[src/rtl/brisc_pkg.sv]
// Shared core widths and the writeback entry type.
// Also holds the default sizing of the writeback arbiter.
package brisc_pkg;

    localparam int XLEN       = 32;
    localparam int REG_BITS   = 5;
    localparam int WB_NUM_SRC = 2;
    localparam int WB_DEPTH   = 2;

    typedef struct packed {
        logic [REG_BITS-1:0] rd;
        logic [XLEN-1:0]     data;
    } wb_entry_t;

endpackage

[src/rtl/wb_src_fifo.sv]
// Single-channel synchronous FIFO for writeback entries.
// Flush and reset both empty it; push and pop may occur in the same cycle.
module wb_src_fifo
    import brisc_pkg::*;
#(
    parameter int  DEPTH   = WB_DEPTH,
    parameter type entry_t = wb_entry_t
) (
    input  logic                     clk,
    input  logic                     reset,
    input  logic                     flush_i,
    input  logic                     push_i,
    input  logic                     pop_i,
    input  entry_t                   data_i,
    output entry_t                   data_o,
    output logic                     full_o,
    output logic                     empty_o,
    output logic [$clog2(DEPTH):0]   count_o
);

    localparam int PW = $clog2(DEPTH);
    localparam logic [PW:0] FULL_CNT = (PW+1)'(DEPTH);

    entry_t          mem_q [DEPTH];
    logic [PW-1:0]   wr_ptr_q;
    logic [PW-1:0]   rd_ptr_q;
    logic [PW:0]     count_q;

    always_ff @(posedge clk) begin
        if (reset || flush_i) begin
            wr_ptr_q <= '0;
            rd_ptr_q <= '0;
            count_q  <= '0;
        end else begin
            if (push_i) wr_ptr_q <= wr_ptr_q + 1'b1;
            if (pop_i)  rd_ptr_q <= rd_ptr_q + 1'b1;
            case ({push_i, pop_i})
                2'b10:   count_q <= count_q + 1'b1;
                2'b01:   count_q <= count_q - 1'b1;
                default: count_q <= count_q;
            endcase
        end
    end

    // Storage needs no reset: an entry is only visible once count covers it.
    always_ff @(posedge clk) begin
        if (push_i) mem_q[wr_ptr_q] <= data_i;
    end

    assign data_o  = mem_q[rd_ptr_q];
    assign full_o  = (count_q == FULL_CNT);
    assign empty_o = (count_q == '0);
    assign count_o = count_q;

endmodule

[src/rtl/wb_arbiter.sv]
// Writeback stage: NUM_SRC result channels, each buffered in a small FIFO,
// merged round-robin onto one registered register-file write port.
module wb_arbiter
    import brisc_pkg::*;
#(
    parameter int NUM_SRC  = WB_NUM_SRC,
    parameter int DEPTH    = WB_DEPTH,
    parameter int XLEN     = brisc_pkg::XLEN,
    parameter int REG_BITS = brisc_pkg::REG_BITS
) (
    input  logic                          clk,
    input  logic                          reset,
    input  logic                          flush_in,
    input  logic [NUM_SRC-1:0]            src_valid_in,
    output logic [NUM_SRC-1:0]            src_ready_out,
    input  logic [NUM_SRC*REG_BITS-1:0]   src_rd_in,
    input  logic [NUM_SRC*XLEN-1:0]       src_data_in,
    output logic                          reg_write_out,
    output logic [REG_BITS-1:0]           rd_out,
    output logic [XLEN-1:0]               result_out,
    output logic [$clog2(NUM_SRC)-1:0]    grant_src_out,
    output logic                          conflict_out
);

    localparam int IDX_W = $clog2(NUM_SRC);
    localparam int CNT_W = $clog2(DEPTH) + 1;
    localparam logic [CNT_W-1:0] FULL_CNT = CNT_W'(DEPTH);

    typedef struct packed {
        logic [REG_BITS-1:0] rd;
        logic [XLEN-1:0]     data;
    } entry_t;

    entry_t              head [NUM_SRC];
    logic [CNT_W-1:0]    fifo_count [NUM_SRC];
    logic [NUM_SRC-1:0]  fifo_empty;
    logic [NUM_SRC-1:0]  fifo_full;
    logic [NUM_SRC-1:0]  head_valid;
    logic [NUM_SRC-1:0]  push;
    logic [NUM_SRC-1:0]  grant;

    logic                hi_found;
    logic                lo_found;
    logic [IDX_W-1:0]    hi_idx;
    logic [IDX_W-1:0]    lo_idx;
    logic                found;
    logic                multi;
    logic [IDX_W-1:0]    winner;
    entry_t              win_entry;

    logic                reg_write_q;
    logic                conflict_q;
    logic [REG_BITS-1:0] rd_q;
    logic [XLEN-1:0]     result_q;
    logic [IDX_W-1:0]    grant_src_q;
    logic [IDX_W-1:0]    rr_ptr_q;

    generate
        for (genvar i = 0; i < NUM_SRC; i++) begin : g_src
            entry_t in_entry;

            assign in_entry.rd   = src_rd_in[i*REG_BITS +: REG_BITS];
            assign in_entry.data = src_data_in[i*XLEN +: XLEN];

            // Ready comes from the registered count only, never from this cycle's grant.
            assign src_ready_out[i] = (fifo_count[i] != FULL_CNT);
            assign push[i] = src_valid_in[i] && src_ready_out[i] && (in_entry.rd != '0);

            wb_src_fifo #(
                .DEPTH   (DEPTH),
                .entry_t (entry_t)
            ) u_fifo (
                .clk     (clk),
                .reset   (reset),
                .flush_i (flush_in),
                .push_i  (push[i]),
                .pop_i   (grant[i]),
                .data_i  (in_entry),
                .data_o  (head[i]),
                .full_o  (fifo_full[i]),
                .empty_o (fifo_empty[i]),
                .count_o (fifo_count[i])
            );
        end
    endgenerate

    assign head_valid = ~fifo_empty;
    assign multi      = ($countones(head_valid) > 1);

    // Lowest candidate above rr_ptr wins; otherwise wrap to the lowest candidate overall.
    always_comb begin
        hi_found = 1'b0;
        lo_found = 1'b0;
        hi_idx   = '0;
        lo_idx   = '0;
        for (int j = NUM_SRC - 1; j >= 0; j--) begin
            if (head_valid[j]) begin
                lo_found = 1'b1;
                lo_idx   = IDX_W'(j);
                if (IDX_W'(j) > rr_ptr_q) begin
                    hi_found = 1'b1;
                    hi_idx   = IDX_W'(j);
                end
            end
        end
        found  = lo_found;
        winner = hi_found ? hi_idx : lo_idx;
    end

    always_comb begin
        grant     = '0;
        win_entry = '0;
        for (int j = 0; j < NUM_SRC; j++) begin
            if (found && (winner == IDX_W'(j))) begin
                grant[j]  = 1'b1;
                win_entry = head[j];
            end
        end
    end

    always_ff @(posedge clk) begin
        if (reset || flush_in) begin
            reg_write_q <= 1'b0;
            conflict_q  <= 1'b0;
            rd_q        <= '0;
            result_q    <= '0;
            grant_src_q <= '0;
            rr_ptr_q    <= IDX_W'(NUM_SRC - 1);
        end else begin
            reg_write_q <= found;
            conflict_q  <= multi;
            if (found) begin
                rd_q        <= win_entry.rd;
                result_q    <= win_entry.data;
                grant_src_q <= winner;
                rr_ptr_q    <= winner;
            end
        end
    end

    assign reg_write_out = reg_write_q;
    assign conflict_out  = conflict_q;
    assign rd_out        = rd_q;
    assign result_out    = result_q;
    assign grant_src_out = grant_src_q;

`ifndef SYNTHESIS
    always_ff @(posedge clk) begin
        if (!reset) begin
            assert ($onehot0(grant));
            assert ((push & fifo_full) == '0);
            assert ((grant & fifo_empty) == '0);
        end
    end
`endif

endmodule

[config.mk]
export PLATFORM = asap7
export DESIGN_NAME = wb_arbiter
export DESIGN_NICKNAME = d
export VERILOG_FILES = /design/src/rtl/brisc_pkg.sv /design/src/rtl/wb_src_fifo.sv /design/src/rtl/wb_arbiter.sv
export SDC_FILE = /design/constraint.sdc
export NUM_CORES = 1
export LEC_CHECK = 0
export CAP_MARGIN = 20
export CELL_PAD_IN_SITES_DETAIL_PLACEMENT = 1
export CELL_PAD_IN_SITES_GLOBAL_PLACEMENT = 2
export CORE_UTILIZATION = 40
export CORNER = TC
export CTS_BUF_LIST = BUFx4_ASAP7_75t_R BUFx8_ASAP7_75t_R
export DETAILED_ROUTE_END_ITERATION = 6
export DONT_BUFFER_PORTS = 1
export GPL_TIMING_DRIVEN = 1
export PLACE_DENSITY = 0.78
export SLEW_MARGIN = 20
export SYNTH_ARGS = -nofsm -noshare
export SYNTH_HDL_FRONTEND = slang
export SYNTH_SLANG_ARGS = --single-unit
[constraint.sdc]
# times in ps, capacitances in fF
create_clock -name clk -period 347 [get_ports clk]
set_input_delay 17.35 -clock clk [delete_from_list [all_inputs] [get_ports clk]]
set_output_delay 17.35 -clock clk [all_outputs]
set_load 0.5 [all_outputs]
# ---- Yosys cells after proc, flatten, opt, wreduce, memory -nomap -nowiden
# Memory sizes are Yosys's and may differ from the RTL's. A register that Yosys moved wholly into a read port is not among the register bits.
# Cells that the tools add are included.
dict set report totals {
  reg_bits 49
  ramBits 148
  inputBits 79
  output_inout_bits 42
  elab_cells 66
  n_memories 2
}
# memory depth word_bits rd rd_clocked_by_memory_dff wr line_no
set memory_table {}
lappend memory_table {{g_src[0].u_fifo.mem_q} 2 37 1 1 1 wb_src_fifo.sv:24} ;# entry_t mem_q [DEPTH];
lappend memory_table {{g_src[1].u_fifo.mem_q} 2 37 1 1 1 wb_src_fifo.sv:24}
dict set report op_classes {
  addsub 9
  magnitude_cmp 2
  eq_ne 6
  mux 20
  n_bitwise 2
  n_reduce_logical 13
}
# cell count
set ops {}
lappend ops {{$mux W37} 2}
lappend ops {{$mux W1} 16}
lappend ops {{$reduce_bool A5 Y1} 2}
lappend ops {{$pmux W2 S2} 2}
lappend ops {{$logic_and A1 B1 Y1} 6}
lappend ops {{$add A1 B1 Y1 const B} 4}
lappend ops {{$add A2 B1 Y2 const B} 2}
lappend ops {{$eq A2 B1 Y1 const B} 2}
lappend ops {{$eq A2 B2 Y1 const B} 2}
lappend ops {{$logic_not A2 Y1} 2}
lappend ops {{$ne A2 B2 Y1 const B} 2}
lappend ops {{$reduce_bool A2 Y1} 2}
lappend ops {{$sub A2 B1 Y2 const B} 2}
lappend ops {{$add A1 B1 Y2} 1}
lappend ops {{$gt A2 B1 Y1 const B} 1}
lappend ops {{$not A2 Y2} 1}
lappend ops {{$gt A1 B1 Y1 const A} 1}
lappend ops {{$logic_or A1 B1 Y1} 1}
lappend ops {{$not A1 Y1} 1}

# ---- Longest topological paths before layout
# Gate-level depths: netlist of the first run.
dict set report depth {
  word_depth 10
  ltp_mapped 8
  ltp_nobuf 4
}

# ---- Hierarchy
# Synthesis of the first run repeated with hierarchy kept, for this count alone.
dict set report hier_totals {
  cells_unflattened 1025
  area_unflattened_um2 132.270
}
# module n_inst cells_per_inst area_per_inst_um2 seq_area_each_um2
set modules_own_cells {}
lappend modules_own_cells {{wb_src_fifo (g_src[0].u_fifo)} 1 386 50.549 23.036}
lappend modules_own_cells {{wb_src_fifo (g_src[1].u_fifo)} 1 386 50.520 23.036}
lappend modules_own_cells {wb_arbiter 1 253 31.201 11.956}

# ---- Least setup slack after synthesis of the first run
# OpenSTA, ideal clock, no wires.
dict set report synth_path {
  path_kind {register to register}
  from {reg g_src[0].u_fifo.count_q[0]}
  to {reg g_src[0].u_fifo.count_q[1]}
  setup_ps 19.8
  t_arrival_ps 241.4
  required_ps 327.2
  path_slack_ps 85.8
  stages_incl_launch_ff 7
  n_path_buf 2
  synth_period_minus_slack_ps 261.2
  path_cell_list {DFFHQNx1 -> INVx1 -> OA211x2 -> BUFx6f -> BUFx4f -> AND5x1 -> AO31x2}
}
dict set report synth_via {
  elab_chain_len 9
  word_cells_on_any_way 17
  cone_classes {add/sub (2); eq/ne (3); mux (5); bitwise (2); reduce/logical (5)}
}
# item line_no
set synth_rtl {}
lappend synth_rtl {{start, declared} wb_src_fifo.sv:27} ;# logic [PW:0] count_q;
lappend synth_rtl {{start signal, assigned} wb_src_fifo.sv:38} ;# 2'b10: count_q <= count_q + 1'b1;
lappend synth_rtl {{start signal, assigned} wb_src_fifo.sv:39} ;# 2'b01: count_q <= count_q - 1'b1;
lappend synth_rtl {{start signal, assigned} wb_src_fifo.sv:40} ;# default: count_q <= count_q;
lappend synth_rtl {{$logic_not A2 Y1} wb_src_fifo.sv:52} ;# assign empty_o = (count_q == '0);
lappend synth_rtl {{$not A2 Y2} wb_arbiter.sv:87} ;# assign head_valid = ~fifo_empty;
lappend synth_rtl {{$mux W1} wb_arbiter.sv:97} ;# if (head_valid[j]) begin
lappend synth_rtl {{$mux W1} wb_arbiter.sv:107} ;# winner = hi_found ? hi_idx : lo_idx;
lappend synth_rtl {{$not A1 Y1} wb_arbiter.sv:114} ;# if (found && (winner == IDX_W'(j))) begin
lappend synth_rtl {{$logic_and A1 B1 Y1} wb_arbiter.sv:114}
lappend synth_rtl {{$mux W1} wb_arbiter.sv:114}
lappend synth_rtl {{$eq A2 B1 Y1 / $eq A2 B2 Y1 (equally long branches)} wb_src_fifo.sv:37} ;# case ({push_i, pop_i})
lappend synth_rtl {{$pmux W2 S2 / $reduce_bool A2 Y1 (equally long branches)} -}
# Parallel ways exist; a longest one is shown, timed or not.
# A chain may end at the register's enable or synchronous reset.

# ---- Final worst setup path of the first run
dict set report layout_path {
  from {reg g_src[0].u_fifo.count_q[0]}
  to {mem g_src[0].u_fifo.mem_q[1][9] in the netlist's numbering}
}
dict set report layout_via {
  elab_chain_len 5
}
# item line_no
set layout_rtl {}
lappend layout_rtl {{$ne A2 B2 Y1} wb_arbiter.sv:66} ;# assign src_ready_out[i] = (fifo_count[i] != FULL_CNT);
lappend layout_rtl {{$logic_and A1 B1 Y1 (2 in a row)} wb_arbiter.sv:67} ;# assign push[i] = src_valid_in[i] && src_ready_out[i] && (in_entry.rd != '0);
lappend layout_rtl {{$mux W1} wb_src_fifo.sv:47} ;# if (push_i) mem_q[wr_ptr_q] <= data_i;
lappend layout_rtl {{$mux W1 (not written as such)} wb_src_fifo.sv:47}
lappend layout_rtl {{end, declared} wb_src_fifo.sv:24}
# Every way passes these cells.

==> run metrics, run 1 <==
Sink Count=199; post-DP HPWL=2020 um; CTS root buf=BUFx4; CTS HTree Levels=4; GPL Wtd Cong=0.562; CTS Buf Count=17; Worst Tran Pin Value=176 ps; Non-Filler Instances=1415; vias per cell=7.10; Avg Inst Size Synth=0.132 sq um; worst vdd ir=3.05 mV; Max Cap Viol=0; # IOs=121; CP endpoint kind=flop; largest family of logic cells by synthesized area=compound AO/OA/AOI/OAI gates; Adder-Cell Fraction of Synth Area=0; Yosys warnings=1; hold path depth=5; Post-Syn Area=129 sq um; via count=10100; worst skew pair latency=84 ps; DRC=0; routed wl M3=1510 um; Fill cells=2195; die area=399 sq um; sequential-to-total area share from yosys stat=0.449; Synth Instances=978; CTS hold repair buffers=216; pin count of the biggest net entering global routing=51; CP required=415 ps; Slew Viols, Final=0; Netlist cell types=30; Worst-path clk slew=23 ps; # setup viols final=0; wl on M2=1510 um; complex-gate fraction of the synthesized area=0.303; CP Class=reg2reg; M4 routed WL=204 um; Hold Vio Cnt, Final=0; Seq cells post-synth=199; post-CTS sizing=0; gr usage total=0.0963; ys flop type=DFFHQNx1; CTS max path bufs=2; ANT cells=0; WL/cell=2.34 um; Worst Reg2Reg Path Length in Cells=6; Initial Util=0.405; post-route setup TNS=0 ps; wire length after detailed routing=3320 um; nets@finish=1351; final hold slack=1.06 ps; Max Clock Skew=6.91 ps; Simple-Gate Fraction of Synth Area=0.146; Antenna Nets Post-Route=0; FFs w/ async S/R, synth=0; port bufs=0; XOR/XNOR Fraction of Synth Area=0.00248; placed insts=1044; total power=1.71 mW; Worst setup SP type=flop; worst path arrival time=372 ps; Min Clock Period, post-route=305 ps; FP Rows=66; Die Y=20.0 um; DR iter-0 viols=198; Slew headroom=0.450; CTS tree=built; CP max FO=34; final core utilization=0.490; RSZ-0062 raised after global routing=false; final period utilization=0.878; post-synthesis to final-layout area growth=20.9%; first-pass GRT wire length=4870 um; Congestion Overflow GR=0; Pre-Repair DR Iteration Count=4; core area=319 sq um; number of global-route vias before repair=8891; pwr dens=11000 nW/um^2; post-CTS setup buffers=0; outcome=complete, no violations; Fmax=3280 MHz; fraction of layout cells with a size suffix above 1=0.429; Die X=20.0 um; Worst Hold Class=in2reg; Net Count, Synth=1057; Static Leak=134 nW
[per-stage QoR]
| stage | setup WS [ps] | instance area, sq um |
|---|---|---|
| 6_report | 42.3 | 156 |
| 4_1_cts | 45.0 | 147 |
| 3_3_place_gp | 50.2 | 127 |
| 5_1_grt | 30.9 | 156 |
| 2_1_floorplan | 85.8 | 129 |
| 3_5_place_dp | 44.3 | 127 |
[worst paths after layout]
kind | startpoint | end | slack, ps
worst max-delay path | g_src[0].u_fifo.count_o[0] | g_src[0].u_fifo.mem_q[1][9] | 42
worst min-delay path | src_data_in[38] | g_src[1].u_fifo.mem_q[1][6] | 1
worst max register to register | g_src[0].u_fifo.count_o[0] | g_src[0].u_fifo.mem_q[1][9] | 42
worst min register to register | g_src[1].u_fifo.mem_q[1][36] | g_src[1].u_fifo.mem_q[1][36] | 67
[worst max-delay path, cell delays in order (launching register included)]
cell and delay (ps):
DFFHQNx1 73, INVx1 35, OA211x2 63, BUFx6f 47, AND3x1 31, BUFx2 19
AO21x1 15
[synthesized netlist by cell type, drive strengths merged (3+ instances only)]
cell type	instances	area [sq um]
OA211	38	4.43
AO32	26	3.03
AND3	69	6.04
OR3	10	0.875
BUF	84	7.92
DFFHQN	199	58.0
AOI21	89	10.4
OR2	4	0.350
NAND3	3	0.481
AO221	11	1.60
AO21	164	15.0
INV	113	4.94
NAND2	85	7.55
NOR2	4	0.350
OA21	30	3.06
AND2	32	2.92
OAI21	9	1.05
[placed cells by master (no fill, tap or decap), types with 6 or more instances in the layout]
cell | synthesis | layout
BUFx3 | 12 | 12
INVx1 | 113 | 111
AO21x1 | 119 | 119
OA21x2 | 30 | 30
BUFx6f | 8 | 6
OR3x1 | 10 | 10
BUFx8 | 0 | 18
OAI21x1 | 9 | 9
AO21x2 | 45 | 45
DFFHQNx1 | 199 | 195
BUFx2 | 57 | 341
AND3x1 | 69 | 69
NAND2x1 | 83 | 83
AOI21x1 | 89 | 89
AO221x1 | 11 | 11
AND2x2 | 30 | 30
OA211x2 | 38 | 38
AO32x1 | 26 | 26
[state kept, by name (all words and copies together), names as in the netlist, named ones only]
signal	cells
conflict_out	1
g_src.u_fifo.count_o	4
g_src.u_fifo.mem_q	148
g_src.u_fifo.rd_ptr_q	2
g_src.u_fifo.wr_ptr_q	2
grant_src_out	1
rd_out	5
reg_write_out	1
result_out	32
rr_ptr_q	1
[power by group]
part	total, mW	internal, mW	switching, mW
Sequential	0.890	0.826	0.0640
Clock	0.448	0.199	0.249
Combinational	0.376	0.207	0.169
Total	1.71	1.23	0.482
[final cells by class]
class / instances / area (sq um) / area share
clock inverters: 10 / 0.904 / 0.00578
flip-flops and latches: 199 / 58.1 / 0.371
well taps: 132 / 3.85 / 0.0246
repair buffers: 359 / 26.8 / 0.171
clock buffers: 20 / 3.35 / 0.0214
inverters: 113 / 4.97 / 0.0318
multi-input cells: 582 / 58.4 / 0.374
[cells by family after synthesis]
kind of cell    after synthesis
compound gates              370
simple gates                210
flops                       199
buf+inv                     197
xor+xnor                      2
[metal layers]
metal,part of all wire,global-route usage
M2,0.45,0.245
M3,0.46,0.178
M4,0.062,0.0231
M5,0.028,0.0248
M6,0,0
M7,0,0
(Power assumes the default switching activity.)
==> run 2, diff against run 1 <==
Settings changed: CORE_MARGIN set to 1.2, CORE_UTILIZATION 40 to 43, PLACE_DENSITY 0.78 to 0.82.
==> run metrics, run 2 (same netlist as run 1, synthesis figures left out) <==
Antenna Nets Post-Route=0 (unchanged); CP bufs+invs=3 (unchanged); DRC=0 (unchanged); worst path arrival time=392 ps (+20 ps); vias per cell=6.94 (-2.3%); CTS Buf Count=17 (unchanged); Congestion Overflow GR=0 (unchanged); DP Area=127 sq um (-0.14%); Fill cells=2042 (-7.0%); pin count of the biggest net entering global routing=51 (unchanged); CTS root buf=BUFx4; post-route setup TNS=0 ps (unchanged); number of global-route vias before repair=8759 (-1.5%); worst skew pair latency=84 ps (about the same); via count=9894 (-1.6%); Multi-input gate area=58.4 sq um (unchanged); RSZ-0062 raised after global routing=false; port bufs=0 (unchanged); Slew Viols, Final=0 (unchanged); Static Leak=137 nW (+2.0%); critical path's slowest cell=DFFHQNx1; Initial Util=0.440 (+0.0352); FP Rows=63 (-4.5%); number of flip-flops under the largest register name=148 (unchanged); pwr dens=10900 nW/um^2 (-0.47%); CP Class=reg2reg; Fmax=3100 MHz (-5.5%); Worst setup SP type=flop; WL/cell=2.28 um (-2.5%); core area=294 sq um (-8.0%); CP cell instances=INVx1, OA211x2, BUFx3, AND3x1, BUFx2, AO21x1; CP endpoint kind=flop; post-CTS sizing=0 (unchanged); ANT cells=0 (unchanged); Worst Tran Pin Value=170 ps (-6.33 ps); Sink Count=199 (unchanged); Worst Hold Class=in2reg; finished layout cell area=159 sq um (+1.6%); CP max FO=27 (-21%); DR iter-0 viols=262 (+32%); Die Y=19.7 um (-1.2%); commonest non-fill, non-tap cells in the layout=356 x BUFx2, 195 x DFFHQNx1, 119 x AO21x1; # setup viols final=0 (unchanged); Most flops, register=g_src.u_fifo.mem_q; gr usage total=0.0964 (+0.000102); Min Clock Period, post-route=322 ps (+17.7 ps); pre-CTS setup slack=43.9 ps (-0.486 ps); die area=390 sq um (-2.4%); Slew headroom=0.470 (+0.0198); CP peak stage delay=73 ps (about the same); post-CTS setup buffers=0 (unchanged); CP required=417 ps (+2 ps); Max Clock Skew=7.34 ps (+0.432 ps); final period utilization=0.929 (+0.0511); wire length after detailed routing=3260 um (-1.8%); CTS HTree Levels=4 (unchanged); Pre-Repair DR Iteration Count=4 (unchanged); # IOs=121 (unchanged); commonest non-fill, non-tap cell in the layout=BUFx2; first-pass GRT wire length=4760 um (-2.2%); post-DP HPWL=1980 um (-1.8%); outcome=complete, no violations; GPL Wtd Cong=0.541 (-3.8%); final setup margin=24.5 ps (-17.7 ps); worst vdd ir=4.54 mV (+49%); post-synthesis to final-layout area growth=22.9%; Max Cap Viol=0 (unchanged); Hold Vio Cnt, Final=0 (unchanged); CTS hold repair buffers=216 (unchanged); CTS tree=built; fraction of layout cells with a size suffix above 1=0.436 (+0.00747); cell family with most CP delay=buffers and inverters; Worst-path clk slew=23 ps (about the same); nets@finish=1366 (+1.1%); Die X=19.7 um (-1.2%); final core utilization=0.541 (+0.0510); Seq. cell area=58.1 sq um (unchanged); CTS max path bufs=2 (unchanged)
## run 2: changes by cell type in the layout (fill, tap and decap cells not counted)
cell	change
BUFx2	+15
BUFx4	-1
BUFx8	-2
CKINVDCx5p33	+2
CKINVDCx6p67	+4
INVx3	-2
INVx5	+1
INVx6	-1
INVx8	+1
## run 2: layout make-up
type	instances	share of cell area
clock buffers	17	0.0183
repair buffers	374	0.175
clock inverters	15	0.0184
flip-flops and latches	199	0.366
well taps	126	0.0231
inverters	113	0.0313
multi-input cells	582	0.368
## run 2: worst paths after layout
| path | startpoint | endpoint | slack (ps) | cells past startpoint |
|---|---|---|---|---|
| setup reg to reg | g_src[0].u_fifo.count_o[0] | g_src[0].u_fifo.mem_q[1][21] | 25 | 6 |
| hold reg to reg | g_src[1].u_fifo.mem_q[1][2] | g_src[1].u_fifo.mem_q[1][2] | 65 | 2 |
| hold / removal | src_rd_in[4] | g_src[0].u_fifo.mem_q[1][36] | 4 | 5 |
| setup / recovery | g_src[0].u_fifo.count_o[0] | g_src[0].u_fifo.mem_q[1][21] | 25 | 6 |
## run 2: stage by stage
step                      power (mW)  cells  hold WS [ps]
after floorplan                 1.16    978          25.5
after global placement          1.18   1038          25.7
after detailed placement        1.19   1038          26.0
after CTS                       1.71   1286         -52.5
after global routing            1.78   1426         0.110
final                           1.73   1426          3.70
## run 2: power by group
group	switching, mW	internal, mW	total [mW]
clock	0.281	0.190	0.471
sequential	0.0648	0.825	0.890
combinational	0.165	0.207	0.372
total	0.511	1.22	1.73
## run 2: per-layer routing
metal  GRT usage  up-vias  wire length (um)
M7             0        -                 0
M6             0        0                 0
M5        0.0242        0                96
M4        0.0251       88               204
M3         0.178      413              1500
M2         0.244     5451              1450
M1             -     3942                 -
## run 2: worst min-delay path, cell delays in order
cell	delay, ps
BUFx2	15
BUFx2	17
BUFx2	19
AND3x1	15
AO21x1	17
==> run 3, diff against run 2 <==
--- a/config.mk
+++ b/config.mk
@@ -9,5 +9,4 @@
 export CELL_PAD_IN_SITES_DETAIL_PLACEMENT = 1
 export CELL_PAD_IN_SITES_GLOBAL_PLACEMENT = 2
-export CORE_MARGIN = 1.2
 export CORE_UTILIZATION = 43
 export CORNER = TC
==> constraint.sdc (replaced) <==
# times in ps, capacitances in fF
create_clock -name clk -period 347 [get_ports clk]
set_input_delay 17.35 -clock clk [delete_from_list [all_inputs] [get_ports clk]]
set_output_delay 17.35 -clock clk [all_outputs]
set_load 2 [all_outputs]
==> run metrics, run 3 (same netlist as run 1, synthesis figures left out) <==
Logic pwr share=0.218 (+0.003); number of global-route vias before repair=8692 (-0.76%); CTS HTree Levels=4 (unchanged); commonest non-fill, non-tap cells in the layout=349 x BUFx2, 195 x DFFHQNx1, 119 x AO21x1; final period utilization=0.922 (-0.00726); post-DP HPWL=1930 um (-2.7%); Most flops, register=g_src.u_fifo.mem_q; vias per cell=6.97 (+0.47%); CTS Buf Count=17 (unchanged); Int Pwr=1.22 mW (about the same); Flop pwr share=0.525 (+0.012); Initial Util=0.440 (unchanged); first-pass GRT wire length=4570 um (-4.1%); wl on M2=1350 um (-7.1%); M4 routed WL=210 um (+2.9%); worst vdd ir=4.15 mV (-8.7%); Worst-path clk slew=21 ps (-2 ps); # setup viols final=0 (unchanged); Min Clock Period, post-route=320 ps (-2.52 ps); post-route setup TNS=0 ps (unchanged); Clock power frac=0.257 (-0.015); NetSw=473 uW (-7.4%); Slew Viols, Final=0 (unchanged); Worst Hold Class=in2reg; worst path arrival time=388 ps (-4 ps); DR iter-0 viols=194 (-26%); post-synthesis to final-layout area growth=21.4%; FF-to-FF End=g_src[0].u_fifo.mem_q[1][7]; R2R Setup Slk=27 ps (+3 ps); Antenna Nets Post-Route=0 (unchanged); wire length after detailed routing=3130 um (-4.0%); worst skew pair latency=83 ps (about the same); Slew headroom=0.449 (-0.0210); outcome=complete, no violations; Max Cap Viol=0 (unchanged); Max Clock Skew=6.46 ps (-0.882 ps); Die Y=19.3 um (-2.0%); hold path depth=5 (unchanged); Die X=19.3 um (-2.0%); RSZ-0062 raised after global routing=false; ANT cells=0 (unchanged); GPL Wtd Cong=0.542 (+0.24%); die area=374 sq um (-4.0%); Pre-Repair DR Iteration Count=4 (unchanged); post-CTS setup buffers=0 (unchanged); # IOs=121 (unchanged); Worst Reg2Reg Path Length in Cells=6 (unchanged); CP endpoint kind=flop; DP Area=127 sq um (+0.23%); WL/cell=2.20 um (-3.7%); Net Sw Frac=0.279 (-0.0159); Worst setup SP type=flop; Hold Vio Cnt, Final=0 (unchanged); commonest non-fill, non-tap cell in the layout=BUFx2; port bufs=0 (unchanged); via count=9913 (+0.19%); CP required=415 ps (about the same); total power=1.70 mW (-2.1%); Static Leak=136 nW (-0.93%); pwr dens=10800 nW/um^2 (-0.95%); pin count of the biggest net entering global routing=56 (+9.8%); FP Rows=63 (unchanged); CP Class=reg2reg; routed wl M3=1480 um (-1.4%); Congestion Overflow GR=0 (unchanged); pre-CTS setup slack=47.3 ps (+3.48 ps); CTS max path bufs=2 (unchanged); fraction of layout cells with a size suffix above 1=0.434 (-0.00174); finished layout cell area=157 sq um (-1.2%); hold_sp=src_data_in[19]; reg-to-reg startpoint=g_src[0].u_fifo.count_o[0]; core area=294 sq um (unchanged); Worst Tran Pin Value=176 ps (+6.73 ps); CTS root buf=BUFx4; number of flip-flops under the largest register name=148 (unchanged); final setup margin=27.1 ps (+2.52 ps); Sink Count=199 (unchanged); CTS tree=built; Hold Path Sink=g_src[0].u_fifo.mem_q[1][19]; CP max FO=29 (+7.4%); gr usage total=0.0974 (+0.00105); DRC=0 (unchanged); Fmax=3130 MHz (+0.79%); nets@finish=1363 (-0.22%)
-- run 3: changes by cell type in the layout (fill, tap and decap cells not counted), moves of 2 or more --
cell | before | now
BUFx2 | 356 | 349
BUFx3 | 12 | 18
BUFx6f | 6 | 3
CKINVDCx5p33 | 2 | 0
CKINVDCx6p67 | 4 | 0
INVx2 | 3 | 5
INVx3 | 1 | 3
INVx4 | 2 | 4
-- run 3: worst max-delay path, stage by stage (launching register included) --
cell	delay, ps
DFFHQNx1	73
INVx1	34
OA211x2	57
BUFx3	57
AND3x1	37
BUFx2	20
AO21x1	15
-- run 3: layout make-up --
type	count	area (sq um)
clock buffers	19	3.18
inverters	113	4.97
repair buffers	371	27.7
clock inverters	12	0.962
well taps	126	3.67
fillers	2098	137
multi-input cells	582	58.4
flip-flops and latches	199	58.1
-- run 3: worst max-delay path by stage --
stage	start	endpoint	slack, ps	cells after the start
2_1_floorplan	g_src[0].u_fifo.count_o[0]	g_src[0].u_fifo.count_o[1]	86	6
3_3_place_gp	g_src[0].u_fifo.count_o[0]	g_src[0].u_fifo.mem_q[1][12]	53	5
3_5_place_dp	g_src[0].u_fifo.count_o[0]	g_src[0].u_fifo.mem_q[1][12]	47	5
4_1_cts	g_src[0].u_fifo.count_o[0]	g_src[0].u_fifo.mem_q[0][12]	45	6
5_1_grt	g_src[0].u_fifo.count_o[0]	g_src[0].u_fifo.mem_q[1][7]	20	6
6_report	g_src[0].u_fifo.count_o[0]	g_src[0].u_fifo.mem_q[1][7]	27	6
-- run 3: through the flow --
step / util / instances / hold slack, ps
after detailed placement: 0.433 / 1042 / 25.9
after floorplan: - / 978 / 25.5
after global routing: 0.534 / 1422 / 0.219
after global placement: 0.433 / 1042 / 25.7
final: 0.534 / 1422 / 4.25
after CTS: 0.501 / 1288 / -50.6
-- run 3: repair_timing --
item,4_1_cts,5_1_grt
resized for setup,0,0
hold buffers,215,134
hold endpoints to repair,156,113
-- run 3: metal layers --
layer,vias to the layer above,GRT usage,share of wire
M7,-,0,0
M6,0,0,0
M5,0,0.0241,0.027
M4,96,0.0297,0.067
M3,457,0.185,0.47
M2,5425,0.238,0.43
M1,3935,-,-
-- run 3: power groups by stage --
| stage | combinational (mW) | sequential (mW) | clock [mW] |
|---|---|---|---|
| after floorplan | 0.257 | 0.908 | 0 |
| after global placement | 0.267 | 0.916 | 0 |
| after detailed placement | 0.270 | 0.916 | 0 |
| after CTS | 0.343 | 0.891 | 0.439 |
| after global routing | 0.389 | 0.896 | 0.457 |
| final | 0.370 | 0.891 | 0.436 |
